===== config.mk =====
export PLATFORM = ihp-sg13g2
export DESIGN_NAME = cnc_lbus_readback_flat
export DESIGN_NICKNAME = d
export VERILOG_FILES = /design/src/rtl/cnc_lbus_pkg.sv /design/src/rtl/cnc_lbus_if.sv /design/src/rtl/cnc_step_position.sv /design/src/rtl/cnc_lbus_readback.sv /design/src/flat_wrapper.sv
export SDC_FILE = /design/constraint.sdc
export NUM_CORES = 1
export LEC_CHECK = 0
export BUFFER_PORTS_ARGS = -buffer_cell sg13g2_buf_4
export CORE_ASPECT_RATIO = 0.75
export CORE_MARGIN = 20
export CORE_UTILIZATION = 55
export DETAILED_ROUTE_END_ITERATION = 7
export GPL_TIMING_DRIVEN = 0
export PLACE_DENSITY = 0.8
export SKIP_CTS_REPAIR_TIMING = 1
export SKIP_LAST_GASP = 1
export SLEW_MARGIN = 5
export SYNTH_ARGS = -nofsm -noshare
export SYNTH_HDL_FRONTEND = slang
export SYNTH_SLANG_ARGS = --single-unit

===== constraint.sdc =====
create_clock -name LClk -period 1.9 [get_ports LClk]
set_input_delay 0.19 -clock LClk [delete_from_list [all_inputs] [get_ports LClk]]
set_output_delay 0.19 -clock LClk [all_outputs]
set_load 0.02 [all_outputs]

===== src/rtl/cnc_lbus_pkg.sv =====
// rtl/cnc_lbus_pkg.sv - shared CNC local-bus types, word indices and status bit layout
package cnc_lbus_pkg;

    typedef enum logic [1:0] {
        IDLE  = 2'd0,
        WAIT  = 2'd1,
        DRIVE = 2'd2,
        TURN  = 2'd3
    } lbus_state_t;

    localparam logic [2:0] W_ID   = 3'd0;
    localparam logic [2:0] W_RATE = 3'd1;
    localparam logic [2:0] W_STAT = 3'd2;
    localparam logic [2:0] W_POS  = 3'd3;
    localparam logic [2:0] W_OVF  = 3'd4;

    localparam int STAT_ST_CLK = 0;
    localparam int STAT_ST_ENB = 1;
    localparam int STAT_ST_DIS = 2;
    localparam int STAT_ST_DIR = 3;
    localparam int STAT_SP_BRK = 4;
    localparam int STAT_SP_DIS = 5;
    localparam int STAT_SP_DIR = 6;

    function automatic logic [31:0] pack_status(
        input logic st_clk, input logic st_enb, input logic st_dis, input logic st_dir,
        input logic sp_brk, input logic sp_dis, input logic sp_dir);
        logic [31:0] w;
        w = '0;
        w[STAT_ST_CLK] = st_clk;
        w[STAT_ST_ENB] = st_enb;
        w[STAT_ST_DIS] = st_dis;
        w[STAT_ST_DIR] = st_dir;
        w[STAT_SP_BRK] = sp_brk;
        w[STAT_SP_DIS] = sp_dis;
        w[STAT_SP_DIR] = sp_dir;
        return w;
    endfunction

endpackage


===== src/rtl/cnc_lbus_if.sv =====
// rtl/cnc_lbus_if.sv - 5i20 local bus read-side signals with host (master) and responder (slave) views
interface cnc_lbus_if;
    logic        ADS_n;
    logic        LRD_n;
    logic        BLAST_n;
    logic [31:0] LAD_in;
    logic [31:0] LAD_out;
    logic        LAD_oe;
    logic        READY_n;

    modport slave (
        input  ADS_n, LRD_n, BLAST_n, LAD_in,
        output LAD_out, LAD_oe, READY_n
    );

    modport master (
        output ADS_n, LRD_n, BLAST_n, LAD_in,
        input  LAD_out, LAD_oe, READY_n
    );
endinterface


===== src/rtl/cnc_step_position.sv =====
// rtl/cnc_step_position.sv - signed step position counter with overflow flag; CNC_POS_SNAPSHOT_EN adds a snapshot register
module cnc_step_position (
    input  logic        LClk,
    input  logic        rst,
    input  logic        i_st_clk,
    input  logic        i_st_enb,
    input  logic        i_st_dir,
    input  logic        i_pos_clr,
    input  logic        i_ovf_clr,
`ifdef CNC_POS_SNAPSHOT_EN
    input  logic        i_snap,
`endif
    output logic [31:0] o_pos_rd,
    output logic        o_ovf
);

    logic        r_st_clk_d;
    logic [31:0] r_pos;
    logic        r_ovf;
    logic        w_step;
    logic        w_wrap;
    logic [31:0] w_pos_nxt;

    // A clear in the same cycle suppresses the step, so it can never raise ovf.
    assign w_step    = i_st_clk && !r_st_clk_d && i_st_enb && !i_pos_clr;
    assign w_pos_nxt = i_st_dir ? (r_pos + 32'd1) : (r_pos - 32'd1);
    assign w_wrap    = i_st_dir ? (r_pos == 32'h7FFF_FFFF) : (r_pos == 32'h8000_0000);

    always_ff @(posedge LClk) begin
        if (!rst) begin
            r_st_clk_d <= 1'b0;
            r_pos      <= '0;
            r_ovf      <= 1'b0;
        end else begin
            r_st_clk_d <= i_st_clk;
            if (i_pos_clr) begin
                r_pos <= '0;
            end else if (w_step) begin
                r_pos <= w_pos_nxt;
            end
            if (w_step && w_wrap) begin
                r_ovf <= 1'b1;
            end else if (i_ovf_clr) begin
                r_ovf <= 1'b0;
            end
        end
    end

    assign o_ovf = r_ovf;

`ifdef CNC_POS_SNAPSHOT_EN
    logic [31:0] r_snap;

    always_ff @(posedge LClk) begin
        if (!rst) begin
            r_snap <= '0;
        end else if (i_snap) begin
            r_snap <= r_pos;
        end
    end

    assign o_pos_rd = r_snap;
`else
    assign o_pos_rd = r_pos;
`endif

endmodule


===== src/rtl/cnc_lbus_readback.sv =====
// rtl/cnc_lbus_readback.sv - CNC local-bus read responder: wait-state FSM, read mux, position counter; CNC_POS_SNAPSHOT_EN selects snapshot readback
module cnc_lbus_readback
    import cnc_lbus_pkg::*;
#(
    parameter int unsigned WAIT_STATES = 1,
    parameter logic [31:0] ID_WORD     = 32'h5C1C_0001
) (
    input  logic        LClk,
    input  logic        rst,
    cnc_lbus_if.slave   bus,
    input  logic        st_clk,
    input  logic        st_dir,
    input  logic        st_enb,
    input  logic        st_dis,
    input  logic        sp_brk,
    input  logic        sp_dis,
    input  logic        sp_dir,
    input  logic [31:0] cnt_val,
    input  logic        pos_clr
);

    localparam bit         NO_WAIT = (WAIT_STATES == 0);
    // WAIT lasts exactly WAIT_STATES cycles, so the counter is loaded one short.
    localparam logic [2:0] WS_LOAD = (WAIT_STATES == 0) ? 3'd0 : 3'(WAIT_STATES - 1);

    lbus_state_t r_state;
    logic [2:0]  r_widx;
    logic [2:0]  r_wcnt;
    logic [31:0] r_lad;
    logic        r_oe;
    logic        r_ready_n;

    logic        w_enter_drive;
    logic [2:0]  w_rd_idx;
    logic [31:0] w_word;
    logic [31:0] w_pos_rd;
    logic        w_ovf;
    logic        w_ovf_clr;
    logic        w_unused_lad;

    assign w_unused_lad = ^{bus.LAD_in[31:5], bus.LAD_in[1:0]};

    // Data is captured on the edge that enters DRIVE so every output stays registered.
    always_comb begin
        w_enter_drive = 1'b0;
        w_rd_idx      = r_widx;
        if (bus.ADS_n) begin
            case (r_state)
                IDLE:  w_enter_drive = !bus.LRD_n && NO_WAIT;
                WAIT:  w_enter_drive = !bus.LRD_n && (r_wcnt == 3'd0);
                DRIVE: begin
                    w_enter_drive = bus.BLAST_n && NO_WAIT;
                    w_rd_idx      = r_widx + 3'd1;
                end
                default: w_enter_drive = 1'b0;
            endcase
        end
    end

    always_comb begin
        w_word = '0;
        case (w_rd_idx)
            W_ID:    w_word = ID_WORD;
            W_RATE:  w_word = cnt_val;
            W_STAT:  w_word = pack_status(st_clk, st_enb, st_dis, st_dir, sp_brk, sp_dis, sp_dir);
            W_POS:   w_word = w_pos_rd;
            W_OVF:   w_word = {31'b0, w_ovf};
            default: w_word = '0;
        endcase
    end

    assign w_ovf_clr = w_enter_drive && (w_rd_idx == W_OVF);

    always_ff @(posedge LClk) begin
        if (!rst) begin
            r_state   <= IDLE;
            r_widx    <= '0;
            r_wcnt    <= '0;
            r_lad     <= '0;
            r_oe      <= 1'b0;
            r_ready_n <= 1'b1;
        end else begin
            r_oe      <= 1'b0;
            r_ready_n <= 1'b1;
            if (!bus.ADS_n) begin
                r_widx  <= bus.LAD_in[4:2];
                r_state <= IDLE;
            end else begin
                case (r_state)
                    IDLE: begin
                        if (!bus.LRD_n) begin
                            r_state <= NO_WAIT ? DRIVE : WAIT;
                            r_wcnt  <= WS_LOAD;
                        end
                    end
                    WAIT: begin
                        if (bus.LRD_n) begin
                            r_state <= IDLE;
                        end else if (r_wcnt == 3'd0) begin
                            r_state <= DRIVE;
                        end else begin
                            r_wcnt <= r_wcnt - 3'd1;
                        end
                    end
                    DRIVE: begin
                        if (!bus.BLAST_n) begin
                            r_state <= TURN;
                        end else begin
                            r_widx  <= r_widx + 3'd1;
                            r_state <= NO_WAIT ? DRIVE : WAIT;
                            r_wcnt  <= WS_LOAD;
                        end
                    end
                    default: r_state <= IDLE;
                endcase
            end
            if (w_enter_drive) begin
                r_lad     <= w_word;
                r_oe      <= 1'b1;
                r_ready_n <= 1'b0;
            end
        end
    end

    assign bus.LAD_out = r_lad;
    assign bus.LAD_oe  = r_oe;
    assign bus.READY_n = r_ready_n;

`ifdef CNC_POS_SNAPSHOT_EN
    logic w_snap_req;
    assign w_snap_req = w_enter_drive && (w_rd_idx == W_STAT);
`endif

    cnc_step_position u_pos (
        .LClk      (LClk),
        .rst       (rst),
        .i_st_clk  (st_clk),
        .i_st_enb  (st_enb),
        .i_st_dir  (st_dir),
        .i_pos_clr (pos_clr),
        .i_ovf_clr (w_ovf_clr),
`ifdef CNC_POS_SNAPSHOT_EN
        .i_snap    (w_snap_req),
`endif
        .o_pos_rd  (w_pos_rd),
        .o_ovf     (w_ovf)
    );

endmodule


===== src/flat_wrapper.sv =====
// flat-port wrapper written by rule: the top's interface ports become plain ports
module cnc_lbus_readback_flat import cnc_lbus_pkg::*;
#(
    parameter int unsigned WAIT_STATES = 1,
    parameter logic [31:0] ID_WORD     = 32'h5C1C_0001
)
  (LClk, rst, st_clk, st_dir, st_enb, st_dis, sp_brk, sp_dis, sp_dir, cnt_val, pos_clr, bus_ADS_n, bus_LRD_n, bus_BLAST_n, bus_LAD_in, bus_LAD_out, bus_LAD_oe, bus_READY_n);
  cnc_lbus_if bus_i ();
  input  logic LClk;
  input  logic rst;
  input  logic st_clk;
  input  logic st_dir;
  input  logic st_enb;
  input  logic st_dis;
  input  logic sp_brk;
  input  logic sp_dis;
  input  logic sp_dir;
  input  logic [31:0] cnt_val;
  input  logic pos_clr;
  input wire logic [$bits(bus_i.ADS_n)-1:0] bus_ADS_n;
  input wire logic [$bits(bus_i.LRD_n)-1:0] bus_LRD_n;
  input wire logic [$bits(bus_i.BLAST_n)-1:0] bus_BLAST_n;
  input wire logic [$bits(bus_i.LAD_in)-1:0] bus_LAD_in;
  output wire logic [$bits(bus_i.LAD_out)-1:0] bus_LAD_out;
  output wire logic [$bits(bus_i.LAD_oe)-1:0] bus_LAD_oe;
  output wire logic [$bits(bus_i.READY_n)-1:0] bus_READY_n;
  assign bus_i.ADS_n = bus_ADS_n;
  assign bus_i.LRD_n = bus_LRD_n;
  assign bus_i.BLAST_n = bus_BLAST_n;
  assign bus_i.LAD_in = bus_LAD_in;
  assign bus_LAD_out = bus_i.LAD_out;
  assign bus_LAD_oe = bus_i.LAD_oe;
  assign bus_READY_n = bus_i.READY_n;
  cnc_lbus_readback #(.WAIT_STATES(WAIT_STATES), .ID_WORD(ID_WORD)) u_core (.LClk(LClk), .rst(rst), .bus(bus_i), .st_clk(st_clk), .st_dir(st_dir), .st_enb(st_enb), .st_dis(st_dis), .sp_brk(sp_brk), .sp_dis(sp_dis), .sp_dir(sp_dir), .cnt_val(cnt_val), .pos_clr(pos_clr));
endmodule

==> flow_metrics.env, run 1 <==
export IMPL_status="finished, violations left"
export IMPL_failed_checks="fanout limit"
export IMPL_pwr_share_seq=0.497
export IMPL_grt_use_metal3=0.2059
export IMPL_ys_warn_count=1
export IMPL_critPathMaxFanout=8
export IMPL_synth_top_cell_area_share=0.3839
export IMPL_critPathRequiredTime_ps=2070
export IMPL_cts_sinks=76
export IMPL_cts_inserted_buffers=17
export IMPL_period_share=0.9436
export IMPL_slowest_delay_ps=310
export IMPL_drt_wl_total_um=25490
export IMPL_syn_area_mm2=0.009700
export IMPL_io_pins=111
export IMPL_skew_ps=5.957
export IMPL_drv_fanout=1
export IMPL_final_min_clock_period_ps=1793
export IMPL_clkPwrFrac=0.414
export IMPL_die_y_um=155.0
export IMPL_dpl_hpwl_um=20350
export IMPL_drt_initial_drc_count=418
export IMPL_path_class="flip-flop to flip-flop"
export IMPL_gr_total_overflow=0
export IMPL_swShare=0.1797
export IMPL_ir_drop_mv=16.29
export IMPL_area_delta_synth_final_pct=29.76
export IMPL_drc=0
export IMPL_ys_types=34
export IMPL_syn_inst=695
export IMPL_layout_drive_gt1_share=0.1351
export IMPL_antenna_found_initial=0
export IMPL_hold_path_cell_count=2
export IMPL_cts_path_max_buffers=2
export IMPL_r2r_setup_slack_ps=110
export IMPL_grt_util_metal4=0.001939
export IMPL_reg2reg_from="u_core.u_pos.o_pos_rd[3]"
export IMPL_tap_cells=0
export IMPL_powerDensity_mw_per_mm2=350.9
export IMPL_start_util=0.5779
export IMPL_r2r_end="u_core.u_pos.o_pos_rd[26]"
export IMPL_setup_viol=0
export IMPL_p_sw_w=0.0007934
export IMPL_vias=5888
export IMPL_layout_commonest_cell="buf_1"
export IMPL_grt_start_max_net_pins=17
export IMPL_synth_ff_type="dfrbpq_1"
export IMPL_clk_insertion_delay_late_ps=300
export IMPL_synthTopCellsByArea="dfrbpq_1 (38%), a21oi_1 (6.3%), nor2_1 (4.7%), o21ai_1 (4.7%), buf_1 (4.5%)"
export IMPL_busiest_layer="Metal2"
export IMPL_syn_avg_cell_area_um2=13.96
export IMPL_row_count=29
export IMPL_worst_slew_pin_slew_ps=446.6
export IMPL_first_pass_iters=5
export IMPL_p_leak_nw=345.3
export IMPL_globalplace_congestion=0.5762
export IMPL_ant_nets=0
export IMPL_clk_root_buffer_cell="buf_8"
export IMPL_avgRoutedWirePerCell_um=27.55
export IMPL_finalNonFillerCells=925
export IMPL_die_area_mm2=0.02997
export IMPL_use_metal2=0.2548
export IMPL_num_nets_final=1000
export IMPL_maxSlewHeadroom=0.8219
export IMPL_yosysSeqAreaShare=0.3839
export IMPL_h_tree_depth=4
export IMPL_final_util=0.7499
export IMPL_worstPathCellList="buf_16 -> buf_1 -> nand4_1 -> buf_2 -> nor3_1 -> nand3_1 -> a221oi_1 -> a21oi_1 -> nand2b_1"
export IMPL_grt_pass1_vias=5779
export IMPL_final_cell_mix="buf_1 (111), buf_4 (79), dfrbpq_1 (76), tiehi (76), a21oi_1 (67)"
export IMPL_r2r_cells=9
export IMPL_fp_coreArea_mm2=0.01679
export IMPL_ys_ff_latch=76
export IMPL_io_buffer_count=79
export IMPL_die_w_um=193.3
export IMPL_grt_pass1_wl_um=38870
export IMPL_min_from="st_clk"
export IMPL_startpoint_type="flip-flop"
export IMPL_fmax_mhz=557.8
export IMPL_arrival_ps=1970
export IMPL_crit_path_top_delay_cell="nor3_1"
export IMPL_cts_tree="built"
export IMPL_n_antenna_cell=0
export IMPL_yosys_area_top_type="dfrbpq_1"
export IMPL_end_kind="flip-flop"
export IMPL_vias_per_cell=6.365
export IMPL_finalHoldViolations=0
export IMPL_drv_slew=0
export IMPL_p_int_w=0.003622
export IMPL_hold_path_class="input pin to flip-flop"
export IMPL_clk_pin_slew_worst_paths_ps=30
export IMPL_maxCapViolCount=0
export IMPL_dp_cells=899
export IMPL_combPwrFrac=0.089
export IMPL_hold_path_endpoint="u_core.u_pos.r_st_clk_d"
export IMPL_grt_use_total=0.1145
state kept, by name (all words and copies together) (netlist names):
name	count
u_core.r_widx	3
u_core.r_state	2
u_core.bus.READY_n	1
u_core.u_pos.o_pos_rd	32
u_core.bus.LAD_out	32
u_core.u_pos.r_st_clk_d	1
u_core.u_pos.o_ovf	1
u_core.bus.LAD_oe	1
u_core.r_wcnt	3
worst max path at each step:
stage,end,cells past startpoint,start,slack [ps]
finish,u_core.u_pos.o_pos_rd[26],9,u_core.u_pos.o_pos_rd[3],110
global route,u_core.u_pos.o_pos_rd[26],9,u_core.u_pos.o_pos_rd[3],-2
detailed placement,u_core.u_pos.o_pos_rd[29],8,u_core.u_pos.o_pos_rd[3],-10
CTS,u_core.u_pos.o_pos_rd[29],8,u_core.u_pos.o_pos_rd[3],-10
floorplan,u_core.u_pos.o_pos_rd[25],7,u_core.u_pos.o_pos_rd[3],440
global placement,u_core.u_pos.o_pos_rd[28],7,u_core.u_pos.o_pos_rd[3],260
synth_stat cells, types with 3 or more instances:
cell type and number:
and3_1 11, inv_1 16, nand3b_1 5, and2_1 27
xor2_1 7, or3_1 5, nand4_1 29, nor4_1 16
and4_1 8, o21ai_1 50, buf_1 60, buf_2 15
a21o_1 7, a22oi_1 34, a21oi_1 67, xnor2_1 18
nand2_1 38, nand2b_1 16, nor2b_1 48, mux2_1 11
nor3_1 18, dfrbpq_1 76, nand3_1 26, nor2_1 63
or2_1 3, or4_1 10
cell type report:
class,count,area [um2]
Sequential cell,76,3723
Tie cell,76,551.6
Multi-Input combinational cell,525,5238
Fill cell,781,4199
Clock buffer,17,749.3
Clock inverter,4,21.77
Inverter,16,87.09
Buffer,77,662.3
Timing Repair Buffer,134,1553
kinds of logic (layout without fill, tap and decap cells):
logic type	Yosys count	after routing	share of synthesized area
and+or+nand+nor	327	327	0.3169
AOI/OAI and AO/OA	161	161	0.1611
buffers and inverters	93	248	0.07726
DFF	76	76	0.3839
xor gates and xnor gates	25	25	0.03742
muxes	12	12	0.02264
other	1	76	0.0007483
routing by layer:
| metal | vias to the layer above | part of all wire | wire (um) |
|---|---|---|---|
| Metal4 | 17 | 0.075 | 1905 |
| Metal3 | 336 | 0.49 | 12400 |
| Metal2 | 2658 | 0.43 | 11060 |
| Metal1 | 2877 | - | - |
| Metal5 | - | 0.0047 | 121 |
power by group through the flow:
stage               Clock [W]  Sequential [W]  Combinational (W)
floorplan                   0         0.00222           0.000233
global placement            0         0.00221           0.000352
CTS                   0.00184         0.00220           0.000383
global route          0.00191         0.00220           0.000428
detailed placement          0         0.00221           0.000380
finish                0.00183         0.00220           0.000394
worst max-delay path, delay by kind of cell (launching register included):
kind,cells,cell delay [ps]
compound gates,2,380
buf+inv,3,390
simple gates,4,690
flops,1,210
stage by stage:
stage | setup slack (ps) | setup TNS [ps] | power, W | cell area, um2 | hold WS (ps)
CTS | -9.545 | -11.89 | 0.004420 | 12520 | 51.20
detailed placement | -11.10 | -11.10 | 0.002594 | 11750 | 271.8
global route | -2.371 | -2.371 | 0.004533 | 12590 | 49.24
floorplan | 443.1 | 0 | 0.002449 | 10240 | 259.6
global placement | 257.6 | 0 | 0.002566 | 11390 | 271.7
finish | 107.1 | 0 | 0.004416 | 12590 | 67.68
Power figures use the tool's default switching activity.
==> run 2, diff against run 1 <==
--- a/config.mk
+++ b/config.mk
@@ -6,7 +6,7 @@
 export NUM_CORES = 1
 export LEC_CHECK = 0
 export BUFFER_PORTS_ARGS = -buffer_cell sg13g2_buf_4
-export CORE_ASPECT_RATIO = 0.75
+export CORE_ASPECT_RATIO = 1.5
 export CORE_MARGIN = 20
 export CORE_UTILIZATION = 55
 export DETAILED_ROUTE_END_ITERATION = 7
==> run 2 against run 1 <==
The flow still finishes with violations (fanout limit). Cell count is 0.11% higher. Global-route usage is 0.11 points higher. Register-to-register slack lost 90 ps. Sequential share of layout area about the same. Highest routed layer unchanged.
==> flow_metrics.env, run 2 (same netlist as run 1, synthesis figures left out) <==
export IMPL_end_kind="flip-flop"
export IMPL_globalplace_congestion=0.5450
export IMPL_grt_pass1_wl_um=39190
export IMPL_grt_start_max_net_pins=17
export IMPL_cts_sinks=76
export IMPL_clk_pin_slew_worst_paths_ps=30
export IMPL_fmax_mhz=531.7
export IMPL_p_leak_nw=363.3
export IMPL_finalNonFillerCells=926
export IMPL_final_min_clock_period_ps=1881
export IMPL_rsz0062_at_grt="true"
export IMPL_drv_fanout=1
export IMPL_status="finished, violations left"
export IMPL_die_w_um=148.4
export IMPL_h_tree_depth=4
export IMPL_dpl_cell_area_mm2=0.01175
export IMPL_maxSlewHeadroom=0.8124
export IMPL_die_area_mm2=0.03008
export IMPL_cts_inserted_buffers=17
export IMPL_cp_buffers_inverters=3
export IMPL_fp_coreArea_mm2=0.01715
export IMPL_pwr_share_seq=0.499
export IMPL_hold_path_class="input pin to flip-flop"
export IMPL_drt_wl_total_um=25340
export IMPL_combPwrFrac=0.091
export IMPL_arrival_ps=2050
export IMPL_skew_ps=4.617
export IMPL_period_share=0.9899
export IMPL_r2r_cells=9
export IMPL_antenna_found_initial=0
export IMPL_cp_top_family="simple AND/OR/NAND/NOR gates"
export IMPL_vias_per_cell=6.578
export IMPL_io_pins=111
export IMPL_p_int_w=0.003622
export IMPL_clkPwrFrac=0.411
export IMPL_gr_total_overflow=0
export IMPL_worstPathCellList="buf_16 -> buf_1 -> nand4_1 -> buf_2 -> or4_1 -> nor3_1 -> nand4_1 -> o21ai_1 -> mux2_1"
export IMPL_layout_drive_gt1_share=0.1361
export IMPL_drc=0
export IMPL_dp_cells=899
export IMPL_post_route_cell_area_mm2=0.01260
export IMPL_final_cell_mix="buf_1 (111), buf_4 (79), dfrbpq_1 (76), tiehi (76), a21oi_1 (67)"
export IMPL_r2r_setup_slack_ps=20
export IMPL_n_antenna_cell=0
export IMPL_start_util=0.5657
export IMPL_startpoint_type="flip-flop"
export IMPL_grt_pass1_vias=5720
export IMPL_swShare=0.1769
export IMPL_critPathRequiredTime_ps=2070
export IMPL_fillers=841
export IMPL_powerDensity_mw_per_mm2=349.4
export IMPL_finalHoldViolations=0
export IMPL_tap_cells=0
export IMPL_drv_slew=0
export IMPL_ant_nets=0
export IMPL_cp_common_cell="nand4_1"
export IMPL_area_delta_synth_final_pct=29.85
export IMPL_critPathMaxFanout=8
export IMPL_ir_drop_mv=9.441
export IMPL_row_count=42
export IMPL_setup_viol=0
export IMPL_min_from="st_clk"
export IMPL_cts_tree="built"
export IMPL_layout_commonest_cell="buf_1"
export IMPL_worst_slew_pin_slew_ps=470.4
export IMPL_grt_use_total=0.1156
export IMPL_worst_path_stages=9
export IMPL_cp_startpoint="u_core.u_pos.o_pos_rd[3]"
export IMPL_p_total_w=0.004401
export IMPL_p_sw_w=0.0007786
export IMPL_slowest_delay_ps=250
export IMPL_path_class="flip-flop to flip-flop"
export IMPL_drt_initial_drc_count=585
export IMPL_first_pass_iters=5
export IMPL_num_nets_final=1001
export IMPL_clk_insertion_delay_late_ps=290
export IMPL_crit_path_top_delay_cell="or4_1"
export IMPL_clk_root_buffer_cell="buf_8"
export IMPL_io_buffer_count=79
export IMPL_cts_path_max_buffers=2
export IMPL_hold_path_cell_count=2
export IMPL_failed_checks="fanout limit"
export IMPL_dpl_hpwl_um=20410
export IMPL_die_y_um=202.6
export IMPL_avgRoutedWirePerCell_um=27.37
export IMPL_maxCapViolCount=0
export IMPL_vias=6091
export IMPL_reg2reg_from="u_core.u_pos.o_pos_rd[3]"
export IMPL_final_util=0.7346
==> run 2: cell types whose count changed in the layout (fill, tap and decap cells not counted), sizes merged <==
cell  delta
buf      +1
==> run 2: final cells by class <==
class | count | area [um2] | share of cell area
Buffer | 77 | 662.3 | 0.05258
Clock buffer | 17 | 749.3 | 0.05949
Clock inverter | 4 | 21.77 | 0.001729
Inverter | 16 | 87.09 | 0.006914
Multi-Input combinational cell | 525 | 5238 | 0.4159
Sequential cell | 76 | 3723 | 0.2956
Tie cell | 76 | 551.6 | 0.04379
Timing Repair Buffer | 135 | 1562 | 0.1240
==> run 2: final timing paths <==
check                                                 end
worst max-delay path            u_core.u_pos.o_pos_rd[28]
worst min-delay path              u_core.u_pos.r_st_clk_d
worst max register to register  u_core.u_pos.o_pos_rd[28]
worst min register to register           u_core.r_wcnt[2]
==> run 2: routing by layer <==
layer | vias up | routed length [um] | GRT usage
Metal1 | 2887 | - | -
Metal2 | 2694 | 12640 | 0.3171
Metal3 | 501 | 9422 | 0.1528
Metal4 | 9 | 3252 | 0.01236
Metal5 | - | 31 | 0
==> run 2: worst reg2reg max path, stage by stage (launching register included) <==
cell      delay, ps
dfrbpq_1        210
buf_16           90
buf_1           200
nand4_1         160
buf_2           130
or4_1           250
nor3_1          170
nand4_1         190
o21ai_1         170
mux2_1          190
==> run 2: stage by stage <==
| stage | hold WS, ps | setup slack (ps) | setup TNS [ps] |
|---|---|---|---|
| CTS | 64.51 | -98.12 | -526.3 |
| detailed placement | 276.7 | -74.72 | -329.8 |
| finish | 77.54 | 19.11 | 0 |
| global route | 56.57 | -84.62 | -158.5 |
| floorplan | 259.6 | 443.1 | 0 |
| global placement | 275.2 | 201.1 | 0 |
==> run 2: power by group through the flow <==
stage | clock [W] | combinational (W) | sequential [W]
2_1_floorplan | 0 | 0.000233 | 0.00222
3_3_place_gp | 0 | 0.000353 | 0.00221
3_5_place_dp | 0 | 0.000383 | 0.00221
4_1_cts | 0.00184 | 0.000387 | 0.00220
5_1_grt | 0.00190 | 0.000432 | 0.00220
6_report | 0.00181 | 0.000399 | 0.00220
==> run 3, diff against run 2 <==
==> constraint.sdc (replaced) <==
create_clock -name LClk -period 2.3 [get_ports LClk]
set_input_delay 0.23 -clock LClk [delete_from_list [all_inputs] [get_ports LClk]]
set_output_delay 0.23 -clock LClk [all_outputs]
set_load 0.02 [all_outputs]
==> run 3 against run 2 <==
Worst hold slack improved by 38 ps. Design area fell by 0.56%. Clock power fell by 17%. Highest routed layer unchanged. Critical endpoint is now u_core.u_pos.o_pos_rd[30]. The flow still finishes with violations (fanout limit). Clock-buffer cell count did not move. Clock skew barely moved. Die area did not move. Utilization fell by 0.41 points. Wire length fell by 0.42%. Fmax fell by 8.1%. Setup slack improved by 230 ps.
==> flow_metrics.env, run 3 (same netlist as run 1, synthesis figures left out) <==
export IMPL_setup_viol=0
export IMPL_die_y_um=202.6
export IMPL_fmax_mhz=488.5
export IMPL_io_buffer_count=79
export IMPL_maxCapViolCount=0
export IMPL_cts_inserted_buffers=17
export IMPL_period_share=0.8900
export IMPL_crit_path_top_delay_cell="a221oi_1"
export IMPL_die_area_mm2=0.03008
export IMPL_grt_start_max_net_pins=17
export IMPL_cts_path_max_buffers=2
export IMPL_grt_pass1_vias=5720
export IMPL_drv_fanout=1
export IMPL_final_cell_mix="buf_1 (110), buf_4 (79), dfrbpq_1 (76), tiehi (76), a21oi_1 (67)"
export IMPL_pwr_share_seq=0.499
export IMPL_cts_sinks=76
export IMPL_combPwrFrac=0.090
export IMPL_fillers=856
export IMPL_start_util=0.5657
export IMPL_p_int_w=0.002992
export IMPL_slowest_delay_ps=390
export IMPL_p_sw_w=0.0006453
export IMPL_fin_setup_tns_ps=0
export IMPL_clk_pin_slew_worst_paths_ps=30
export IMPL_clkPwrFrac=0.411
export IMPL_dr_wl_metal4_um=2997
export IMPL_clk_root_buffer_cell="buf_8"
export IMPL_maxSlewHeadroom=0.8159
export IMPL_finalHoldViolations=0
export IMPL_failed_checks="fanout limit"
export IMPL_end_kind="flip-flop"
export IMPL_grt_pass1_wl_um=39190
export IMPL_critPathMaxFanout=8
export IMPL_dpl_hpwl_um=20410
export IMPL_worst_slew_pin_slew_ps=461.6
export IMPL_hold_slack_ps=115.1
export IMPL_tap_cells=0
export IMPL_area_delta_synth_final_pct=29.12
export IMPL_first_pass_iters=5
export IMPL_worstPathCellList="buf_16 -> buf_1 -> nand4_1 -> nor3_1 -> nand3_1 -> a221oi_1 -> a21oi_1 -> nand2b_1"
export IMPL_row_count=42
export IMPL_gr_total_overflow=0
export IMPL_cts_tree="built"
export IMPL_clk_insertion_delay_late_ps=290
export IMPL_top_layer_used="Metal5"
export IMPL_swShare=0.1774
export IMPL_avgRoutedWirePerCell_um=27.43
export IMPL_drv_slew=0
export IMPL_finalNonFillerCells=920
export IMPL_ant_nets=0
export IMPL_drc=0
export IMPL_layout_drive_gt1_share=0.1293
export IMPL_h_tree_depth=4
export IMPL_final_min_clock_period_ps=2047
export IMPL_skew_ps=4.312
export IMPL_n_antenna_cell=0
export IMPL_startpoint_type="flip-flop"
export IMPL_routed_wl_metal3_um=9376
export IMPL_status="finished, violations left"
export IMPL_ir_drop_mv=7.822
export IMPL_critPathRequiredTime_ps=2470
export IMPL_p_leak_nw=364.0
export IMPL_globalplace_congestion=0.5450
export IMPL_drt_metal2_wl_um=12780
export IMPL_rsz0062_at_grt="false"
export IMPL_num_nets_final=995
export IMPL_drt_initial_drc_count=556
export IMPL_cp_buffers_inverters=2
export IMPL_hold_path_class="input pin to flip-flop"
export IMPL_layout_commonest_cell="buf_1"
export IMPL_powerDensity_mw_per_mm2=290.4
export IMPL_antenna_found_initial=0
export IMPL_path_class="flip-flop to flip-flop"
export IMPL_arrival_ps=2220
export IMPL_dp_cells=899
export IMPL_vias_per_cell=6.560
export IMPL_fp_coreArea_mm2=0.01715
export IMPL_io_pins=111
export IMPL_vias=6035
export IMPL_grt_use_total=0.1156
export IMPL_drt_wl_total_um=25240
export IMPL_die_w_um=148.4
export IMPL_cp_top_family="simple AND/OR/NAND/NOR gates"
## run 3: cell count changes in the layout (fill, tap and decap cells not counted)
cell    previous run  this run
buf_2             20        15
buf_1            111       110
nor3_1            17        18
nor3_2             2         1
nor4_1            15        16
nor4_2             3         2
## run 3: power by group through the flow
stage | Sequential [W] | Combinational [W] | Clock, W
6_report | 0.00181 | 0.000328 | 0.00150
3_3_place_gp | 0.00183 | 0.000292 | 0
5_1_grt | 0.00181 | 0.000355 | 0.00157
4_1_cts | 0.00181 | 0.000319 | 0.00152
2_1_floorplan | 0.00183 | 0.000193 | 0
3_5_place_dp | 0.00183 | 0.000316 | 0
## run 3: layer usage
layer,track usage,up-vias
Metal1,-,2877
Metal2,0.3171,2696
Metal3,0.1528,448
Metal4,0.01236,14
Metal5,0,-
## run 3: worst register-to-register path, delay by kind of cell (launching register included)
family,cells,stage delay [ps]
simple gates,4,960
compound gates,2,480
buf+inv,2,280
flops,1,210
## run 3: final cells by class
type / count / area [um2] / area share
sequential: 76 / 3723 / 0.2973
tie: 76 / 551.6 / 0.04404
buffer: 77 / 662.3 / 0.05288
clock inverter: 4 / 21.77 / 0.001738
multi-input combinational: 525 / 5220 / 0.4168
clock buffer: 17 / 749.3 / 0.05983
inverter: 16 / 87.09 / 0.006954
timing repair buffer: 129 / 1510 / 0.1205
## run 3: metrics by stage
step                      cell area (um2)  total power (W)    util  worst slack, ps
after global routing                12520         0.003735  0.7305            153.2
after floorplan                     10240         0.002023       -            843.1
final                               12520         0.003637  0.7305            253.0
after global placement              11390         0.002121  0.6643            601.1
after CTS                           12520         0.003651  0.7305            301.9
after detailed placement            11750         0.002146  0.6855            325.3
## run 3: worst paths after layout
check                           cells past startpoint                         to                      from  slack [ps]
worst max-delay path                                8  u_core.u_pos.o_pos_rd[30]  u_core.u_pos.o_pos_rd[3]         250
worst min register to register                      1           u_core.r_wcnt[2]          u_core.r_wcnt[2]         290
worst max register to register                      8  u_core.u_pos.o_pos_rd[30]  u_core.u_pos.o_pos_rd[3]         250
worst min-delay path                                2    u_core.u_pos.r_st_clk_d                    st_clk         120
